The PDK used here is ASAP7 with modified .lib files: the timing, capacitance and power values were changed, while the .lef, .gds and wire RC files are unchanged. All results below are for the modified .lib, and differ from what the original PDK gives.

==> src/rtl/issue_sched_if.sv <==
// Decode, issue and writeback bundle for issue_sched.
// The scheduler connects through the slave modport, the decode/execute side through master.
interface issue_sched_if;
    logic [1:0]   in_vld;
    logic [137:0] in_data;
    logic         in_rdy;
    logic [5:0]   unit_rdy;
    logic [5:0]   iss_vld;
    logic [413:0] iss_data;
    logic [1:0]   wb_vld;
    logic [11:0]  wb_reg;
    logic         flush;
    logic [63:0]  board;
    logic         busy;

    modport master (
        output in_vld, in_data, unit_rdy, wb_vld, wb_reg, flush,
        input  in_rdy, iss_vld, iss_data, board, busy
    );

    modport slave (
        input  in_vld, in_data, unit_rdy, wb_vld, wb_reg, flush,
        output in_rdy, iss_vld, iss_data, board, busy
    );
endinterface

==> src/rtl/issue_sched.sv <==
// Issue scheduler: an age-ordered wait window with a register scoreboard.
// Entries issue out of order when they are free of hazards. Each issued entry
// goes to the lowest-numbered ready unit its mod field allows.
module issue_sched #(
    parameter int unsigned DEPTH = 3
) (
    input logic          clk,
    input logic          rstn,
    issue_sched_if.slave bus
);
    localparam int unsigned PW = 69;
    localparam int unsigned NU = 6;
    localparam int unsigned CW = $clog2(DEPTH + 1);
    localparam int unsigned KW = CW + 1;
    localparam int unsigned IW = $clog2(DEPTH);

    typedef logic [PW-1:0] pkt_t;

    // Registers 0 and 32 are hardwired: they never pend and never create ordering hazards.
    function automatic logic reg_zero(input logic [5:0] r);
        return r[4:0] == 5'd0;
    endfunction

    function automatic logic pending(input logic [63:0] b, input logic [5:0] r);
        return b[r] && !reg_zero(r);
    endfunction

    // True when older packet o must hold back younger packet y.
    function automatic logic hazard(input pkt_t o, input pkt_t y);
        logic raw;
        logic war;
        logic mem;
        raw = !reg_zero(o[36:31]) && (o[36:31] == y[48:43] || o[36:31] == y[42:37]);
        war = !reg_zero(y[36:31]) &&
              (o[48:43] == y[36:31] || o[42:37] == y[36:31] || o[36:31] == y[36:31]);
        mem = (|o[1:0]) && (|y[1:0]);
        return raw || war || mem;
    endfunction

    logic [DEPTH-1:0] vld_q, vld_d;
    pkt_t             pkt_q [DEPTH];
    pkt_t             pkt_d [DEPTH];
    logic [CW-1:0]    count_q, count_d;
    logic [63:0]      board_q, board_d;
    logic [NU-1:0]    iss_vld_q, iss_vld_d;
    pkt_t             iss_pkt_q [NU];
    pkt_t             iss_pkt_d [NU];
    logic [DEPTH-1:0] elig;
    logic [DEPTH-1:0] issue;
    logic             in_rdy;

    // The window takes a pair only when two slots are free before this cycle's issue.
    assign in_rdy = (DEPTH - 32'(count_q)) >= 32'd2;

    // Eligibility: scoreboard clear and no hazard against any older entry valid this cycle.
    always_comb begin
        elig = '0;
        for (int i = 0; i < int'(DEPTH); i++) begin
            elig[i] = vld_q[i] &&
                      !pending(board_q, pkt_q[i][48:43]) &&
                      !pending(board_q, pkt_q[i][42:37]) &&
                      !pending(board_q, pkt_q[i][36:31]);
            for (int j = 0; j < i; j++) begin
                if (vld_q[j] && hazard(pkt_q[j], pkt_q[i])) begin
                    elig[i] = 1'b0;
                end
            end
        end
    end

    // Unit allocation, oldest first; each entry takes the lowest free unit it may use.
    always_comb begin
        logic [NU-1:0] avail;
        logic          found;
        avail     = '0;
        found     = 1'b0;
        issue     = '0;
        iss_vld_d = '0;
        for (int k = 0; k < int'(NU); k++) begin
            iss_pkt_d[k] = iss_pkt_q[k];
        end
        for (int i = 0; i < int'(DEPTH); i++) begin
            avail = pkt_q[i][NU-1:0] & bus.unit_rdy & ~iss_vld_d;
            found = 1'b0;
            if (elig[i] && !bus.flush) begin
                for (int k = 0; k < int'(NU); k++) begin
                    if (!found && avail[k]) begin
                        found        = 1'b1;
                        issue[i]     = 1'b1;
                        iss_vld_d[k] = 1'b1;
                        iss_pkt_d[k] = pkt_q[i];
                    end
                end
            end
        end
    end

    // Scoreboard: writebacks clear first so that a same-edge issue set wins.
    always_comb begin
        board_d = board_q;
        for (int p = 0; p < 2; p++) begin
            if (bus.wb_vld[p]) begin
                board_d[bus.wb_reg[6*p +: 6]] = 1'b0;
            end
        end
        for (int i = 0; i < int'(DEPTH); i++) begin
            if (issue[i] && !reg_zero(pkt_q[i][36:31])) begin
                board_d[pkt_q[i][36:31]] = 1'b1;
            end
        end
    end

    // Window update: compact survivors toward index 0, then append accepted slots.
    always_comb begin
        logic [KW-1:0] k;
        pkt_t          slot;
        k     = '0;
        slot  = '0;
        vld_d = '0;
        for (int t = 0; t < int'(DEPTH); t++) begin
            pkt_d[t] = '0;
        end
        if (!bus.flush) begin
            for (int i = 0; i < int'(DEPTH); i++) begin
                if (vld_q[i] && !issue[i]) begin
                    if (k < KW'(DEPTH)) begin
                        vld_d[k[IW-1:0]] = 1'b1;
                        pkt_d[k[IW-1:0]] = pkt_q[i];
                    end
                    k = k + KW'(1);
                end
            end
            if (in_rdy) begin
                for (int s = 0; s < 2; s++) begin
                    slot = bus.in_data[PW*s +: PW];
                    // A slot with an empty unit mask carries nothing to execute.
                    if (bus.in_vld[s] && (|slot[5:0])) begin
                        if (k < KW'(DEPTH)) begin
                            vld_d[k[IW-1:0]] = 1'b1;
                            pkt_d[k[IW-1:0]] = slot;
                        end
                        k = k + KW'(1);
                    end
                end
            end
        end
        count_d = k[CW-1:0];
    end

    // State registers with asynchronous clear.
    always_ff @(posedge clk or negedge rstn) begin
        if (!rstn) begin
            vld_q     <= '0;
            count_q   <= '0;
            board_q   <= '0;
            iss_vld_q <= '0;
            for (int i = 0; i < int'(DEPTH); i++) begin
                pkt_q[i] <= '0;
            end
            for (int k = 0; k < int'(NU); k++) begin
                iss_pkt_q[k] <= '0;
            end
        end else begin
            vld_q     <= vld_d;
            count_q   <= count_d;
            board_q   <= board_d;
            iss_vld_q <= iss_vld_d;
            for (int i = 0; i < int'(DEPTH); i++) begin
                pkt_q[i] <= pkt_d[i];
            end
            for (int k = 0; k < int'(NU); k++) begin
                iss_pkt_q[k] <= iss_pkt_d[k];
            end
        end
    end

    // Pack the per-unit issue registers onto the output bus.
    always_comb begin
        bus.iss_data = '0;
        for (int k = 0; k < int'(NU); k++) begin
            bus.iss_data[PW*k +: PW] = iss_pkt_q[k];
        end
    end

    assign bus.in_rdy  = in_rdy;
    assign bus.iss_vld = iss_vld_q;
    assign bus.board   = board_q;
    assign bus.busy    = count_q != '0;
endmodule

==> src/flat_wrapper.sv <==
// flat-port wrapper written by rule: the top's interface ports become plain ports
module issue_sched_flat 
#(
    parameter int unsigned DEPTH = 3
)
  (clk, rstn, bus_in_vld, bus_in_data, bus_unit_rdy, bus_wb_vld, bus_wb_reg, bus_flush, bus_in_rdy, bus_iss_vld, bus_iss_data, bus_board, bus_busy);
  issue_sched_if bus_i ();
  input logic clk;
  input logic rstn;
  input wire logic [$bits(bus_i.in_vld)-1:0] bus_in_vld;
  input wire logic [$bits(bus_i.in_data)-1:0] bus_in_data;
  input wire logic [$bits(bus_i.unit_rdy)-1:0] bus_unit_rdy;
  input wire logic [$bits(bus_i.wb_vld)-1:0] bus_wb_vld;
  input wire logic [$bits(bus_i.wb_reg)-1:0] bus_wb_reg;
  input wire logic [$bits(bus_i.flush)-1:0] bus_flush;
  output wire logic [$bits(bus_i.in_rdy)-1:0] bus_in_rdy;
  output wire logic [$bits(bus_i.iss_vld)-1:0] bus_iss_vld;
  output wire logic [$bits(bus_i.iss_data)-1:0] bus_iss_data;
  output wire logic [$bits(bus_i.board)-1:0] bus_board;
  output wire logic [$bits(bus_i.busy)-1:0] bus_busy;
  assign bus_i.in_vld = bus_in_vld;
  assign bus_i.in_data = bus_in_data;
  assign bus_i.unit_rdy = bus_unit_rdy;
  assign bus_i.wb_vld = bus_wb_vld;
  assign bus_i.wb_reg = bus_wb_reg;
  assign bus_i.flush = bus_flush;
  assign bus_in_rdy = bus_i.in_rdy;
  assign bus_iss_vld = bus_i.iss_vld;
  assign bus_iss_data = bus_i.iss_data;
  assign bus_board = bus_i.board;
  assign bus_busy = bus_i.busy;
  issue_sched #(.DEPTH(DEPTH)) u_core (.clk(clk), .rstn(rstn), .bus(bus_i));
endmodule
==> config.mk <==
export PLATFORM = asap7
export DESIGN_NAME = issue_sched_flat
export DESIGN_NICKNAME = d
export VERILOG_FILES = /design/src/rtl/issue_sched_if.sv /design/src/rtl/issue_sched.sv /design/src/flat_wrapper.sv
export SDC_FILE = /design/constraint.sdc
export NUM_CORES = 2
export LEC_CHECK = 0
export BUFFER_PORTS_ARGS = -buffer_cell BUFx2_ASAP7_75t_R
export CORE_MARGIN = 1.2
export CORE_UTILIZATION = 61
export CORNER = WC
export CTS_BUF_LIST = BUFx4_ASAP7_75t_R BUFx8_ASAP7_75t_R BUFx16f_ASAP7_75t_R
export CTS_CLUSTER_DIAMETER = 20
export CTS_CLUSTER_SIZE = 8
export DETAILED_ROUTE_END_ITERATION = 16
export PLACE_DENSITY = 0.88
export SLEW_MARGIN = 25
export SYNTH_ARGS = -nofsm -noshare
export SYNTH_HDL_FRONTEND = slang
export SYNTH_SLANG_ARGS = --single-unit
export WC_NLDM_LIB_FILES = /design/modified/asap7sc7p5t_AO_RVT_SS_nldm_211120.lib /design/modified/asap7sc7p5t_INVBUF_RVT_SS_nldm_220122.lib /design/modified/asap7sc7p5t_OA_RVT_SS_nldm_211120.lib /design/modified/asap7sc7p5t_SIMPLE_RVT_SS_nldm_211120.lib /design/modified/asap7sc7p5t_SEQ_RVT_SS_nldm_220123.lib
==> constraint.sdc <==
# times in ps, capacitances in fF
create_clock -name clk -period 1225 [get_ports clk]
set_clock_uncertainty 10 [all_clocks]
set_input_delay 122.5 -clock clk [delete_from_list [all_inputs] [get_ports clk]]
set_output_delay 122.5 -clock clk [all_outputs]
set_load 0.5 [all_outputs]
==> asap7_excerpts/config.mk <==
# Some lines of asap7/config.mk
# A value set with ?= is a default, which the design's own settings replace.
export DONT_USE_CELLS          = *x1p*_ASAP7* *xp*_ASAP7*
export DONT_USE_CELLS          += SDF* ICG*
export IO_PLACER_H             ?= M4
export IO_PLACER_V             ?= M5
export PLACE_DENSITY ?= 0.60
export MIN_ROUTING_LAYER       ?= M2
export MIN_CLK_ROUTING_LAYER   ?= M4
export MAX_ROUTING_LAYER       ?= M7
==> asap7_excerpts/tech.lef <==
# Some lines of asap7/lef/asap7_tech_1x_201209.lef
LAYER M1
  TYPE ROUTING ;
  DIRECTION VERTICAL ;
  PITCH 0.036 ;
  WIDTH 0.018 ;
END M1
LAYER M2
  TYPE ROUTING ;
  DIRECTION HORIZONTAL ;
  WIDTH 0.018 ;
  PITCH 0.045 0.036 ;
END M2
LAYER M3
  TYPE ROUTING ;
  DIRECTION VERTICAL ;
  PITCH 0.036 ;
  WIDTH 0.018 ;
END M3
LAYER M4
  TYPE ROUTING ;
  DIRECTION HORIZONTAL ;
  PITCH 0.048 ;
  WIDTH 0.024 ;
END M4
LAYER M5
  TYPE ROUTING ;
  DIRECTION VERTICAL ;
  PITCH 0.048 ;
  WIDTH 0.024 ;
END M5
LAYER M6
  TYPE ROUTING ;
  DIRECTION HORIZONTAL ;
  PITCH 0.064 ;
  WIDTH 0.032 ;
END M6
LAYER M7
  TYPE ROUTING ;
  DIRECTION VERTICAL ;
  PITCH 0.064 ;
  WIDTH 0.032 ;
  TYPE ROUTING ;
  DIRECTION VERTICAL ;
END M7
# Some lines of asap7/lef/asap7sc7p5t_28_R_1x_220121a.lef
SITE asap7sc7p5t
  CLASS CORE ;
  SIZE 0.054 BY 0.270 ;
END asap7sc7p5t
==> asap7_excerpts/setRC.tcl <==
# Some lines of asap7/setRC.tcl
# Resistance in kohm and capacitance in fF, per um of wire. Final timing uses extracted values instead.
set_layer_rc -layer M2 -resistance 4.62311E-02 -capacitance 1.84542E-01
set_layer_rc -layer M3 -resistance 3.63251E-02 -capacitance 1.53955E-01
set_layer_rc -layer M4 -resistance 2.03083E-02 -capacitance 1.89434E-01
set_layer_rc -layer M5 -resistance 1.93005E-02 -capacitance 1.71593E-01
set_layer_rc -layer M6 -resistance 1.18619E-02 -capacitance 1.76146E-01
set_layer_rc -layer M7 -resistance 1.25311E-02 -capacitance 1.47030E-01
set_wire_rc -signal -resistance 3.23151E-02 -capacitance 1.73323E-01
set_wire_rc -clock -resistance 5.13971E-02 -capacitance 1.44549E-01
==> asap7_excerpts/modified/cells.lib <==
/* modified .lib: these are not the original PDK's values */
/* Excerpt of the modified library that the flow read. It holds, for a selection of cell families,
   the type with the most total area after synthesis. It also covers part of the worst setup path
   after layout. Delay tables are given for some arcs of that path, cut to the rows and columns near
   its slews and loads. Where several tables fit an arc's edges, the slowest sets its delay; tables
   that set no delay on this path are left out. The other tables are samples, cut to their first
   index points. All files have the units and conditions of the first. Everything else is left out.
   */
/* /design/modified/asap7sc7p5t_AO_RVT_SS_nldm_211120.lib (modified) */
library (asap7sc7p5t_AO_RVT_SS_nldm_211120) {
  delay_model : table_lookup;
  capacitive_load_unit (1,ff);
  leakage_power_unit : "1pW";
  time_unit : "1ps";
  voltage_unit : "1V";
  input_threshold_pct_fall : 50;
  input_threshold_pct_rise : 50;
  nom_voltage : 0.63;
  output_threshold_pct_fall : 50;
  output_threshold_pct_rise : 50;
  slew_lower_threshold_pct_fall : 10;
  slew_lower_threshold_pct_rise : 10;
  slew_upper_threshold_pct_fall : 90;
  slew_upper_threshold_pct_rise : 90;
  lu_table_template (delay_template_7x7_x1) {
    variable_1 : input_net_transition;
    variable_2 : total_output_net_capacitance;
  }
  cell (AO21x2_ASAP7_75t_R) {
    area : 0.10206;
    pin (Y) {
      direction : output;
      function : "(A1 * A2) + (B)";
      timing () {
        related_pin : "B";
        timing_sense : positive_unate;
        timing_type : combinational;
        when : "(!A1 * A2)";
        cell_rise (delay_template_7x7_x1) {
          index_1 ("40, 80, 160");
          index_2 ("46.08, 92.16");
          values ( \
            "116.128, 212.009", \
            "122.383, 218.282", \
            "131.266, 227.067" \
          );
        }
      }
    }
    pin (A1) {
      direction : input;
      capacitance : 0.478906;
      rise_capacitance : 0.478906;
      fall_capacitance : 0.472462;
    }
    pin (A2) {
      direction : input;
      capacitance : 0.492608;
      rise_capacitance : 0.492608;
      fall_capacitance : 0.492511;
    }
    pin (B) {
      direction : input;
      capacitance : 0.493168;
      rise_capacitance : 0.489677;
      fall_capacitance : 0.493168;
    }
  }
  cell (AO221x1_ASAP7_75t_R) {
    area : 0.1458;
    leakage_power () {
      value : 1599.23;
    }
    pin (Y) {
      direction : output;
      function : "(A1 * A2) + (B1 * B2) + (C)";
    }
    pin (A1) {
      direction : input;
      capacitance : 0.406554;
      rise_capacitance : 0.403917;
      fall_capacitance : 0.406554;
    }
    pin (A2) {
      direction : input;
      capacitance : 0.376341;
      rise_capacitance : 0.375496;
      fall_capacitance : 0.376341;
    }
    pin (B1) {
      direction : input;
      capacitance : 0.4498;
      rise_capacitance : 0.449697;
      fall_capacitance : 0.4498;
    }
    pin (B2) {
      direction : input;
      capacitance : 0.419487;
      rise_capacitance : 0.419487;
      fall_capacitance : 0.415682;
    }
    pin (C) {
      direction : input;
      capacitance : 0.416542;
      rise_capacitance : 0.412646;
      fall_capacitance : 0.416542;
    }
  }
}
/* /design/modified/asap7sc7p5t_INVBUF_RVT_SS_nldm_220122.lib (modified) */
library (asap7sc7p5t_INVBUF_RVT_SS_nldm_211120) {
  lu_table_template (delay_template_7x7_x1) {
    variable_1 : input_net_transition;
    variable_2 : total_output_net_capacitance;
  }
  power_lut_template (power_template_7x7_x1) {
    variable_1 : input_transition_time;
    variable_2 : total_output_net_capacitance;
  }
  cell (BUFx2_ASAP7_75t_R) {
    area : 0.0729;
    leakage_power () {
      value : 1357.85;
    }
    pin (Y) {
      direction : output;
      function : "A";
      internal_power () {
        related_pin : "A";
        rise_power (power_template_7x7_x1) {
          index_1 ("5, 10");
          index_2 ("1.44, 2.88, 5.76");
          values ( \
            "0.121871, 0.127422, 0.131766", \
            "0.120186, 0.125551, 0.129942" \
          );
        }
      }
    }
    pin (A) {
      direction : input;
      capacitance : 0.400135;
      rise_capacitance : 0.400135;
      fall_capacitance : 0.400036;
    }
  }
  cell (BUFx3_ASAP7_75t_R) {
    area : 0.08748;
    pin (Y) {
      direction : output;
      function : "A";
      timing () {
        related_pin : "A";
        timing_sense : positive_unate;
        timing_type : combinational;
        cell_rise (delay_template_7x7_x1) {
          index_1 ("20, 40, 80, 160");
          index_2 ("2.88, 5.76, 11.52");
          values ( \
            "17.2912, 21.0403, 28.1235", \
            "21.0703, 24.8026, 31.8807", \
            "26.5906, 30.4214, 37.5537", \
            "34.3597, 38.315, 45.4167" \
          );
        }
      }
    }
    pin (A) {
      direction : input;
      capacitance : 0.464289;
      rise_capacitance : 0.464248;
      fall_capacitance : 0.464289;
    }
  }
  cell (INVx1_ASAP7_75t_R) {
    area : 0.04374;
    leakage_power () {
      value : 1046.59;
    }
    pin (Y) {
      direction : output;
      function : "!A";
      timing () {
        related_pin : "A";
        timing_sense : negative_unate;
        timing_type : combinational;
        cell_rise (delay_template_7x7_x1) {
          index_1 ("80, 160");
          index_2 ("2.88, 5.76");
          values ( \
            "45.4308, 64.19", \
            "61.2563, 87.5609" \
          );
        }
      }
    }
    pin (A) {
      direction : input;
      capacitance : 0.486163;
      rise_capacitance : 0.486163;
      fall_capacitance : 0.485614;
    }
  }
}
/* /design/modified/asap7sc7p5t_OA_RVT_SS_nldm_211120.lib (modified) */
library (asap7sc7p5t_OA_RVT_SS_nldm_211120) {
  lu_table_template (delay_template_7x7_x1) {
    variable_1 : input_net_transition;
    variable_2 : total_output_net_capacitance;
  }
  power_lut_template (power_template_7x7_x1) {
    variable_1 : input_transition_time;
    variable_2 : total_output_net_capacitance;
  }
  cell (OA211x2_ASAP7_75t_R) {
    area : 0.11664;
    leakage_power () {
      value : 2424.3;
    }
    pin (Y) {
      direction : output;
      function : "(A1 * B * C) + (A2 * B * C)";
      timing () {
        related_pin : "C";
        timing_sense : positive_unate;
        timing_type : combinational;
        when : "(A1 * !A2 * B)";
        cell_rise (delay_template_7x7_x1) {
          index_1 ("10, 20");
          index_2 ("1.44, 2.88");
          values ( \
            "37.0468, 42.9696", \
            "39.0738, 45.0055" \
          );
        }
      }
      internal_power () {
        related_pin : "C";
        when : "(!A1 * A2 * B)";
        rise_power (power_template_7x7_x1) {
          index_1 ("5, 10");
          index_2 ("1.44, 2.88");
          values ( \
            "0.0951746, 0.0976688", \
            "0.0947272, 0.0972286" \
          );
        }
      }
    }
    pin (A1) {
      direction : input;
      capacitance : 0.334863;
      rise_capacitance : 0.33304;
      fall_capacitance : 0.334863;
    }
    pin (A2) {
      direction : input;
      capacitance : 0.356238;
      rise_capacitance : 0.356238;
      fall_capacitance : 0.355905;
    }
    pin (B) {
      direction : input;
      capacitance : 0.270057;
      rise_capacitance : 0.270057;
      fall_capacitance : 0.266352;
    }
    pin (C) {
      direction : input;
      capacitance : 0.277615;
      rise_capacitance : 0.277615;
      fall_capacitance : 0.272519;
    }
  }
}
/* /design/modified/asap7sc7p5t_SIMPLE_RVT_SS_nldm_211120.lib (modified) */
library (asap7sc7p5t_SIMPLE_RVT_SS_nldm_211120) {
  lu_table_template (delay_template_7x7_x1) {
    variable_1 : input_net_transition;
    variable_2 : total_output_net_capacitance;
  }
  cell (AND2x2_ASAP7_75t_R) {
    area : 0.08748;
    pin (Y) {
      direction : output;
      function : "(A * B)";
      timing () {
        related_pin : "B";
        timing_sense : positive_unate;
        timing_type : combinational;
        cell_rise (delay_template_7x7_x1) {
          index_1 ("20, 40");
          index_2 ("5.76, 11.52, 23.04");
          values ( \
            "32.5245, 45.1674, 70.0224", \
            "36.71, 49.3466, 74.228" \
          );
        }
      }
    }
    pin (A) {
      direction : input;
      capacitance : 0.344572;
      rise_capacitance : 0.344572;
      fall_capacitance : 0.336609;
    }
    pin (B) {
      direction : input;
      capacitance : 0.377599;
      rise_capacitance : 0.377214;
      fall_capacitance : 0.377599;
    }
  }
  cell (AND3x1_ASAP7_75t_R) {
    area : 0.08748;
    leakage_power () {
      value : 1326.86;
    }
    pin (Y) {
      direction : output;
      function : "(A * B * C)";
    }
    pin (A) {
      direction : input;
      capacitance : 0.422474;
      rise_capacitance : 0.421225;
      fall_capacitance : 0.422474;
    }
    pin (B) {
      direction : input;
      capacitance : 0.393572;
      rise_capacitance : 0.393572;
      fall_capacitance : 0.386528;
    }
    pin (C) {
      direction : input;
      capacitance : 0.392964;
      rise_capacitance : 0.392964;
      fall_capacitance : 0.384558;
    }
  }
  cell (FAx1_ASAP7_75t_R) {
    area : 0.20412;
    leakage_power () {
      value : 2615.4;
    }
    pin (CON) {
      direction : output;
      function : "(!A * !B) + (!A * !CI) + (!B * !CI)";
      timing () {
        related_pin : "CI";
        timing_sense : negative_unate;
        timing_type : combinational;
        when : "(!A * B)";
        cell_rise (delay_template_7x7_x1) {
          index_1 ("20, 40");
          index_2 ("2.88, 5.76, 11.52");
          values ( \
            "38.5234, 62.1421, 109.151", \
            "42.4872, 66.0186, 113.034" \
          );
        }
      }
    }
    pin (SN) {
      direction : output;
      function : "(A * B * !CI) + (A * !B * CI) + (!A * B * CI) + (!A * !B * !CI)";
    }
    pin (A) {
      direction : input;
      capacitance : 1.71505;
      rise_capacitance : 1.71505;
      fall_capacitance : 1.71168;
    }
    pin (B) {
      direction : input;
      capacitance : 1.87657;
      rise_capacitance : 1.87553;
      fall_capacitance : 1.87657;
    }
    pin (CI) {
      direction : input;
      capacitance : 1.42402;
      rise_capacitance : 1.41933;
      fall_capacitance : 1.42402;
    }
  }
  cell (NAND2x1_ASAP7_75t_R) {
    area : 0.08748;
    leakage_power () {
      value : 1193.28;
    }
    pin (Y) {
      direction : output;
      function : "(!A) + (!B)";
      timing () {
        related_pin : "B";
        timing_sense : negative_unate;
        timing_type : combinational;
        cell_fall (delay_template_7x7_x1) {
          index_1 ("10, 20");
          index_2 ("0.72, 1.44, 2.88, 5.76");
          values ( \
            "7.80801, 10.1585, 14.798, 24.037", \
            "9.96618, 12.6445, 17.2811, 26.5186" \
          );
        }
      }
    }
    pin (A) {
      direction : input;
      capacitance : 0.961895;
      rise_capacitance : 0.961895;
      fall_capacitance : 0.928117;
    }
    pin (B) {
      direction : input;
      capacitance : 0.961422;
      rise_capacitance : 0.961326;
      fall_capacitance : 0.961422;
    }
  }
  cell (NOR2x1_ASAP7_75t_R) {
    area : 0.08748;
    leakage_power () {
      value : 1027.92;
    }
    pin (Y) {
      direction : output;
      function : "(!A * !B)";
      timing () {
        related_pin : "B";
        timing_sense : negative_unate;
        timing_type : combinational;
        cell_rise (delay_template_7x7_x1) {
          index_1 ("20, 40");
          index_2 ("0.72, 1.44, 2.88, 5.76, 11.52");
          values ( \
            "15.0276, 19.3349, 27.8652, 44.5839, 77.7954", \
            "18.6488, 24.4443, 33.6339, 50.3376, 83.6537" \
          );
        }
      }
    }
    pin (A) {
      direction : input;
      capacitance : 0.752164;
      rise_capacitance : 0.730474;
      fall_capacitance : 0.752164;
    }
    pin (B) {
      direction : input;
      capacitance : 0.764523;
      rise_capacitance : 0.764523;
      fall_capacitance : 0.763145;
    }
  }
  cell (OR3x1_ASAP7_75t_R) {
    area : 0.08748;
    leakage_power () {
      value : 853.235;
    }
    pin (Y) {
      direction : output;
      function : "(A) + (B) + (C)";
      timing () {
        related_pin : "C";
        timing_sense : positive_unate;
        timing_type : combinational;
        cell_fall (delay_template_7x7_x1) {
          index_1 ("10, 20, 40");
          index_2 ("5.76, 11.52, 23.04");
          values ( \
            "49.8144, 68.9872, 106.436", \
            "51.1344, 70.3192, 107.791", \
            "53.5949, 72.7607, 110.219" \
          );
        }
      }
    }
    pin (A) {
      direction : input;
      capacitance : 0.516228;
      rise_capacitance : 0.516228;
      fall_capacitance : 0.515533;
    }
    pin (B) {
      direction : input;
      capacitance : 0.480249;
      rise_capacitance : 0.47405;
      fall_capacitance : 0.480249;
    }
    pin (C) {
      direction : input;
      capacitance : 0.480739;
      rise_capacitance : 0.472341;
      fall_capacitance : 0.480739;
    }
  }
  cell (TIEHIx1_ASAP7_75t_R) {
    area : 0.04374;
    leakage_power () {
      value : 1.35422;
    }
    pin (H) {
      direction : output;
      function : "1";
    }
  }
  cell (XNOR2x2_ASAP7_75t_R) {
    area : 0.16038;
    leakage_power () {
      value : 2492.77;
    }
    pin (Y) {
      direction : output;
      function : "(A * B) + (!A * !B)";
      timing () {
        related_pin : "A";
        timing_sense : positive_unate;
        timing_type : combinational;
        when : "B";
        cell_rise (delay_template_7x7_x1) {
          index_1 ("40, 80, 160");
          index_2 ("1.44, 2.88, 5.76");
          values ( \
            "27.6949, 31.6477, 38.5216", \
            "33.3669, 37.4689, 44.4191", \
            "41.7076, 46.0035, 53.1598" \
          );
        }
      }
    }
    pin (A) {
      direction : input;
      capacitance : 0.739797;
      rise_capacitance : 0.739129;
      fall_capacitance : 0.739797;
    }
    pin (B) {
      direction : input;
      capacitance : 0.704209;
      rise_capacitance : 0.704209;
      fall_capacitance : 0.634391;
    }
  }
}
/* /design/modified/asap7sc7p5t_SEQ_RVT_SS_nldm_220123.lib (modified) */
library (asap7sc7p5t_SEQ_RVT_SS_nldm_220123) {
  lu_table_template (delay_template_7x7) {
    variable_1 : input_net_transition;
    variable_2 : total_output_net_capacitance;
  }
  power_lut_template (passive_power_template_7x1) {
    variable_1 : input_transition_time;
  }
  cell (DFFASRHQNx1_ASAP7_75t_R) {
    area : 0.37908;
    leakage_power () {
      value : 4685.14;
    }
    pin (QN) {
      direction : output;
      function : "IQN";
      timing () {
        related_pin : "CLK";
        timing_sense : non_unate;
        timing_type : rising_edge;
        cell_rise (delay_template_7x7) {
          index_1 ("5, 10");
          index_2 ("5.76, 11.52");
          values ( \
            "107.405, 142.319", \
            "109.072, 143.988" \
          );
        }
      }
    }
    pin (CLK) {
      direction : input;
      capacitance : 0.442662;
      rise_capacitance : 0.442662;
      fall_capacitance : 0.442064;
      internal_power () {
        when : "(!D * !RESETN * !SETN * !QN)";
        rise_power (passive_power_template_7x1) {
          index_1 ("5, 10");
          values ( \
            "0.131606, 0.130632" \
          );
        }
      }
    }
    pin (D) {
      direction : input;
      capacitance : 0.538367;
      rise_capacitance : 0.538367;
      fall_capacitance : 0.532127;
    }
    pin (RESETN) {
      direction : input;
      capacitance : 0.718106;
      rise_capacitance : 0.718106;
      fall_capacitance : 0.715087;
    }
    pin (SETN) {
      direction : input;
      capacitance : 1.04694;
      rise_capacitance : 1.04694;
      fall_capacitance : 1.04642;
    }
    ff (IQN,IQNN) {
      clear : "!SETN";
      clocked_on : "CLK";
      next_state : "!D";
      preset : "!RESETN";
    }
  }
}
Results with the modified .lib:
* Cells and area after synthesis, for the excerpt's cell types
** Instances and area
- DFFASRHQNx1 :: number 696, area of all instances 263.840 µm²
- BUFx2 :: number 926, area of all instances 67.505 µm²
- OA211x2 :: number 469, area of all instances 54.704 µm²
- AO221x1 :: number 258, area of all instances 37.616 µm²
- INVx1 :: number 781, area of all instances 34.161 µm²
- NAND2x1 :: number 238, area of all instances 20.820 µm²
- OR3x1 :: number 238, area of all instances 20.820 µm²
- NOR2x1 :: number 210, area of all instances 18.371 µm²
- XNOR2x2 :: number 76, area of all instances 12.189 µm²
- AND3x1 :: number 102, area of all instances 8.923 µm²
- AND2x2 :: number 76, area of all instances 6.648 µm²
- BUFx3 :: number 22, area of all instances 1.925 µm²
- FAx1 :: number 1, area of all instances 0.204 µm²
- TIEHIx1 :: number 1, area of all instances 0.044 µm²
- types not in the excerpt (28) :: number 1856, area of all instances 226.238 µm²
- all cells :: number 5950, area of all instances 774.008 µm²

* Worst setup path after layout, arc by arc
Extracted parasitics: loads include the wires, and delays are computed at the effective capacitance, not at the whole load.
** Start of the path
- Kind :: register -> register
- Clock arrival at the launching flip-flop :: 82.1 ps
** Arc by arc
- DFFASRHQNx1 :: arc CLK to QN, edge in and out rise to rise, wire delay to the input 0.0 ps, slew at the input 8.6 ps, fanout 9, output load 6.76 fF, arc delay 114.1 ps, output arrival 196.2 ps
- BUFx3 :: arc A to Y, edge in and out rise to rise, wire delay to the input 1.2 ps, slew at the input 106.2 ps, fanout 14, output load 10.65 fF, arc delay 38.3 ps, output arrival 235.8 ps
- NAND2x1 :: arc A to Y, edge in and out rise to fall, wire delay to the input 0.9 ps, slew at the input 34.4 ps, fanout 1, output load 0.37 fF, arc delay 11.2 ps, output arrival 247.9 ps
- OA211x2 :: arc B to Y, edge in and out fall to fall, wire delay to the input 0.0 ps, slew at the input 17.0 ps, fanout 1, output load 0.49 fF, arc delay 47.8 ps, output arrival 295.7 ps
- OA33x2 :: arc A2 to Y, edge in and out fall to fall, wire delay to the input 0.0 ps, slew at the input 18.0 ps, fanout 1, output load 0.34 fF, arc delay 53.7 ps, output arrival 349.4 ps
- OA211x2 :: arc C to Y, edge in and out fall to fall, wire delay to the input 0.0 ps, slew at the input 19.0 ps, fanout 1, output load 0.63 fF, arc delay 51.3 ps, output arrival 400.8 ps
- OR4x1 :: arc D to Y, edge in and out fall to fall, wire delay to the input 0.0 ps, slew at the input 18.3 ps, fanout 2, output load 3.26 fF, arc delay 51.9 ps, output arrival 452.7 ps
- OR3x1 :: arc C to Y, edge in and out fall to fall, wire delay to the input 0.9 ps, slew at the input 33.5 ps, fanout 10, output load 6.65 fF, arc delay 55.3 ps, output arrival 508.9 ps
- OA31x2 :: arc A2 to Y, edge in and out fall to fall, wire delay to the input 0.8 ps, slew at the input 53.9 ps, fanout 6, output load 3.24 fF, arc delay 48.3 ps, output arrival 557.9 ps
- OR4x1 :: arc C to Y, edge in and out fall to fall, wire delay to the input 0.1 ps, slew at the input 27.1 ps, fanout 5, output load 3.32 fF, arc delay 52.8 ps, output arrival 610.8 ps
- OA211x2 :: arc A1 to Y, edge in and out fall to fall, wire delay to the input 0.3 ps, slew at the input 33.4 ps, fanout 5, output load 3.91 fF, arc delay 58.8 ps, output arrival 669.9 ps
- NOR2x1 :: arc B to Y, edge in and out fall to rise, wire delay to the input 0.5 ps, slew at the input 34.4 ps, fanout 5, output load 2.94 fF, arc delay 32.3 ps, output arrival 702.7 ps
- NAND2x1 :: arc A to Y, edge in and out rise to fall, wire delay to the input 0.2 ps, slew at the input 50.2 ps, fanout 3, output load 3.10 fF, arc delay 23.9 ps, output arrival 726.8 ps
- FAx1 :: arc CI to CON, edge in and out fall to rise, wire delay to the input 0.2 ps, slew at the input 27.9 ps, fanout 8, output load 4.77 fF, arc delay 55.4 ps, output arrival 782.4 ps
- FAx1 :: arc CON to SN, edge in and out rise to fall, wire delay to the input 0.0 ps, slew at the input 105.9 ps, fanout 4, output load 2.91 fF, arc delay 38.3 ps, output arrival 820.7 ps
- INVx1 :: arc A to Y, edge in and out fall to rise, wire delay to the input 0.3 ps, slew at the input 90.6 ps, fanout 4, output load 3.29 fF, arc delay 50.3 ps, output arrival 871.3 ps
- XNOR2x2 :: arc A to Y, edge in and out rise to rise, wire delay to the input 0.2 ps, slew at the input 62.7 ps, fanout 1, output load 1.08 fF, arc delay 29.9 ps, output arrival 901.4 ps
- NAND2x1 :: arc B to Y, edge in and out rise to fall, wire delay to the input 0.1 ps, slew at the input 12.0 ps, fanout 3, output load 2.66 fF, arc delay 14.5 ps, output arrival 916.0 ps
- NOR2x1 :: arc B to Y, edge in and out fall to rise, wire delay to the input 0.2 ps, slew at the input 22.5 ps, fanout 1, output load 0.77 fF, arc delay 15.8 ps, output arrival 931.9 ps
- BUFx3 :: arc A to Y, edge in and out rise to rise, wire delay to the input 0.1 ps, slew at the input 24.8 ps, fanout 10, output load 7.71 fF, arc delay 23.7 ps, output arrival 955.7 ps
- AND2x2 :: arc B to Y, edge in and out rise to rise, wire delay to the input 0.7 ps, slew at the input 25.3 ps, fanout 9, output load 8.55 fF, arc delay 38.1 ps, output arrival 994.5 ps
- AO21x2 :: arc B to Y, edge in and out rise to rise, wire delay to the input 0.8 ps, slew at the input 50.6 ps, fanout 53, output load 48.44 fF, arc delay 117.2 ps, output arrival 1112.5 ps
- AO221x1 :: arc C to Y, edge in and out rise to rise, wire delay to the input 16.4 ps, slew at the input 248.8 ps, fanout 1, output load 0.39 fF, arc delay 46.5 ps, output arrival 1175.4 ps
- OA211x2 :: arc C to Y, edge in and out rise to rise, wire delay to the input 0.0 ps, slew at the input 13.6 ps, fanout 1, output load 0.84 fF, arc delay 35.3 ps, output arrival 1210.8 ps
** End of the path
- Arrival time :: 1210.9 ps
- Data required time :: 1261.2 ps
- Setup slack :: 50.3 ps

Results with the modified .lib:
==> reports/results.ini <==
[routing]
drc = 0
drt-initial-drc-count = 3381
routed_wl_um = 29130
wl_m4_um = 7609
drtPass1Iterations = 5
num_vias = 72548
wl_m2_um = 6436
antenna_left = 0
wl_per_cell_um = 4.175
wl_m3_um = 12170
vias_per_cell = 10.40

[cells_and_area]
fin_nets = 6807
diodes = 0
drive_gt1_share_pct = 34.58
syn_to_final_growth_pct = 9.292

[sta]
worst_pin_slew_ps = 270.7
setup_ws_ps = 50.32
period_minus_slack_ps = 1175
timing.fmax_mhz = 851.3
slew_headroom_pct = 15.41
setup_viol = 0
min_period_over_period_pct = 95.89
fin_tns_setup_ps = 0
drv_slew = 0
finalHoldViolCount = 0
rsz0062_at_grt = no

[clocking]
cts_resized = 0
holdBufCountCts = 0
cts_root_buffer = BUFx8
cts_num_sinks = 696
clock_latency_ps = 85
tritoncts = done
htreeDepth = 3
cts_setup_buffers = 0
cts_buffer_depth = 3
clk_pin_slew_ps = 9
cts_made_buffers = 96

[grt]
track_usage_pct = 22.91
grt_pass1_wl_um = 39720
overflow = 0
grt_pass1_vias = 59789
grt_max_degree = 125

[die]
pin_count = 649
row_count = 131
die_w_um = 38.02
die_height_um = 38.02
die-area_um2 = 1446
initial_core_util_pct = 61.59
coreArea_um2 = 1257

[critical_path]
crit_required_ps = 1261
crit_end = u_core.pkt_q[83]
timing.rr.start = u_core.pkt_q[182]
rr_worst_depth = 22
critPathLaunch = u_core.pkt_q[182]
cp-start-kind = flop
critPathKind = flop to flop
crit_fanout = 53
reg2reg_slack_ps = 50
endpoint_kind = flop
arrival_ps = 1211
r2r_end = u_core.pkt_q[83]

[power]
power_density_nw_per_um2 = 3211
p_leak_nw = 9331
ir_drop_mv = 1.799

[placement]
gp_congestion = 0.7568
place_ws_ps = 95.38
hpwl_um = 19450
io_buffer_count = 648

[synth]
yosys_register_bits = 696
synth_top_flop_cell = DFFASRHQNx1
yosys_warnings = 1
syn-cell-area_um2 = 774.0
ys_types = 42
netlist_instances = 5950
synth_seq_area_share_pct = 34.09
synth.avg_cell_area_um2 = 0.1301
async_flop_share_pct = 100.0

[status]
status = finished, final reports clean

[min_path]
hold_class = input pin to asynchronous set/reset pin

[run]
maxCapViolations = 0

-- routing by layer --
metal | GRT usage (%) | up-vias | part of all wire (%)
M5 | 11.92 | 236 | 9.0
M3 | 40.70 | 11869 | 42
M2 | 46.10 | 36161 | 22
M4 | 15.50 | 2334 | 26
M7 | 0.6407 | - | 0.34
M6 | 0.2564 | 32 | 0.66
M1 | - | 21916 | -
-- worst max-delay path: stages, from the launching register on --
cell and delay [ps]:
DFFASRHQNx1 114, BUFx3 38, NAND2x1 11, OA211x2 48, OA33x2 54, OA211x2 51
OR4x1 52, OR3x1 55, OA31x2 48, OR4x1 53, OA211x2 59, NOR2x1 32
NAND2x1 24, FAx1 94, INVx1 50, XNOR2x2 30, NAND2x1 15, NOR2x1 16
BUFx3 24, AND2x2 38, AO21x2 117, AO221x1 47, OA211x2 35
-- layout make-up --
| type | count | area [um^2] |
|---|---|---|
| Inverter | 800 | 35.44 |
| Fill cell | 5976 | 410.8 |
| Tie cell | 696 | 30.44 |
| Multi-Input combinational cell | 3500 | 404.7 |
| Clock inverter | 5 | 2.391 |
| Sequential cell | 696 | 263.8 |
| Timing Repair Buffer | 853 | 69.42 |
| Tap cell | 328 | 9.564 |
| Clock buffer | 98 | 30.12 |
-- kinds of logic after synthesis --
logic type | Yosys count | synth area share (%)
adder cells (fa/ha/maj) | 1 | 0.02637
other | 1 | 0.005651
AND/OR/NAND/NOR | 1043 | 12.27
AO/OA/AOI/OAI | 2362 | 38.05
XOR/XNOR | 94 | 1.948
buffers and inverters | 1753 | 13.62
flip-flops | 696 | 34.09
-- cells in the mapped netlist (43+ instances only) --
cell type	number	share of area, %
BUFx2	926	8.7
INVx1	781	4.4
DFFASRHQNx1	696	34
OA211x2	469	7.1
OAI21x1	376	5.7
AO21x1	364	4.1
AO221x1	258	4.9
NAND2x1	238	2.7
OR3x1	238	2.7
NOR2x1	210	2.4
OA222x2	209	4.7
OA21x2	199	2.6
OA22x2	163	3.1
AND3x1	102	1.2
AOI21x1	95	1.4
AND2x2	76	0.86
XNOR2x2	76	1.6
AOI22x1	58	1.1
AND4x1	57	0.75
AO222x2	46	1.0
OR4x1	43	0.57
-- how the worst min path moves through the flow --
stage / startpoint / to / slack [ps] / cells after the start
floorplan: u_core.bus.iss_data[350] / u_core.bus.iss_data[350] / 56 / 1
global placement: u_core.bus.iss_data[350] / u_core.bus.iss_data[350] / 59 / 1
detailed placement: u_core.bus.iss_data[169] / u_core.bus.iss_data[169] / 60 / 1
CTS: rstn / u_core.bus.iss_data[184] / 28 / 1
global route: rstn / u_core.bus.iss_data[184] / 28 / 1
finish: rstn / u_core.bus.iss_data[185] / 30 / 1
-- report_power, final --
group | internal (mW) | leakage, nW | switching [mW] | total, mW
registers | 0.461 | 1840 | 0.197 | 0.660
clock network | 0.363 | 515 | 0.231 | 0.594
logic | 0.615 | 6970 | 0.840 | 1.46
-- through the flow --
| step | instances | util [%] | power, mW | hold WS [ps] | cell area [um^2] |
|---|---|---|---|---|---|
| after floorplan | 6645 | - | 1.714 | 55.71 | 804.4 |
| after global placement | 6854 | 64.33 | 2.017 | 58.97 | 808.5 |
| after detailed placement | 6858 | 64.41 | 2.044 | 59.57 | 809.4 |
| after CTS | 6961 | 66.99 | 2.639 | 27.93 | 841.9 |
| after global routing | 6976 | 67.31 | 2.761 | 27.58 | 845.9 |
| final | 6976 | 67.31 | 2.716 | 30.40 | 845.9 |
-- sequential cells by signal, indices dropped and copies added, names as in the netlist --
signal / flops
u_core.bus.board: 64
u_core.bus.iss_data: 414
u_core.bus.iss_vld: 6
u_core.count_q: 2
u_core.pkt_q: 207
u_core.vld_q: 3
-- layout by cell type, fill, tap and decap left out, types with 37 or more instances in the layout --
cell	instances
OR2x2	38
BUFx16f	100
OAI21x1	376
DFFASRHQNx1	696
AO221x1	258
AO21x1	363
OR4x1	43
OA22x2	163
XNOR2x2	76
AO32x1	37
NAND2x1	238
BUFx3	171
AOI21x1	95
BUFx2	647
OA21x2	199
AOI22x1	58
NOR2x1	210
AND4x1	57
AND2x2	76
TIEHIx1	696
AND3x1	102
OAI22x1	39
AO222x2	46
OR3x1	238
OA211x2	469
OA222x2	209
INVx1	777
(Power assumes the default switching activity.)
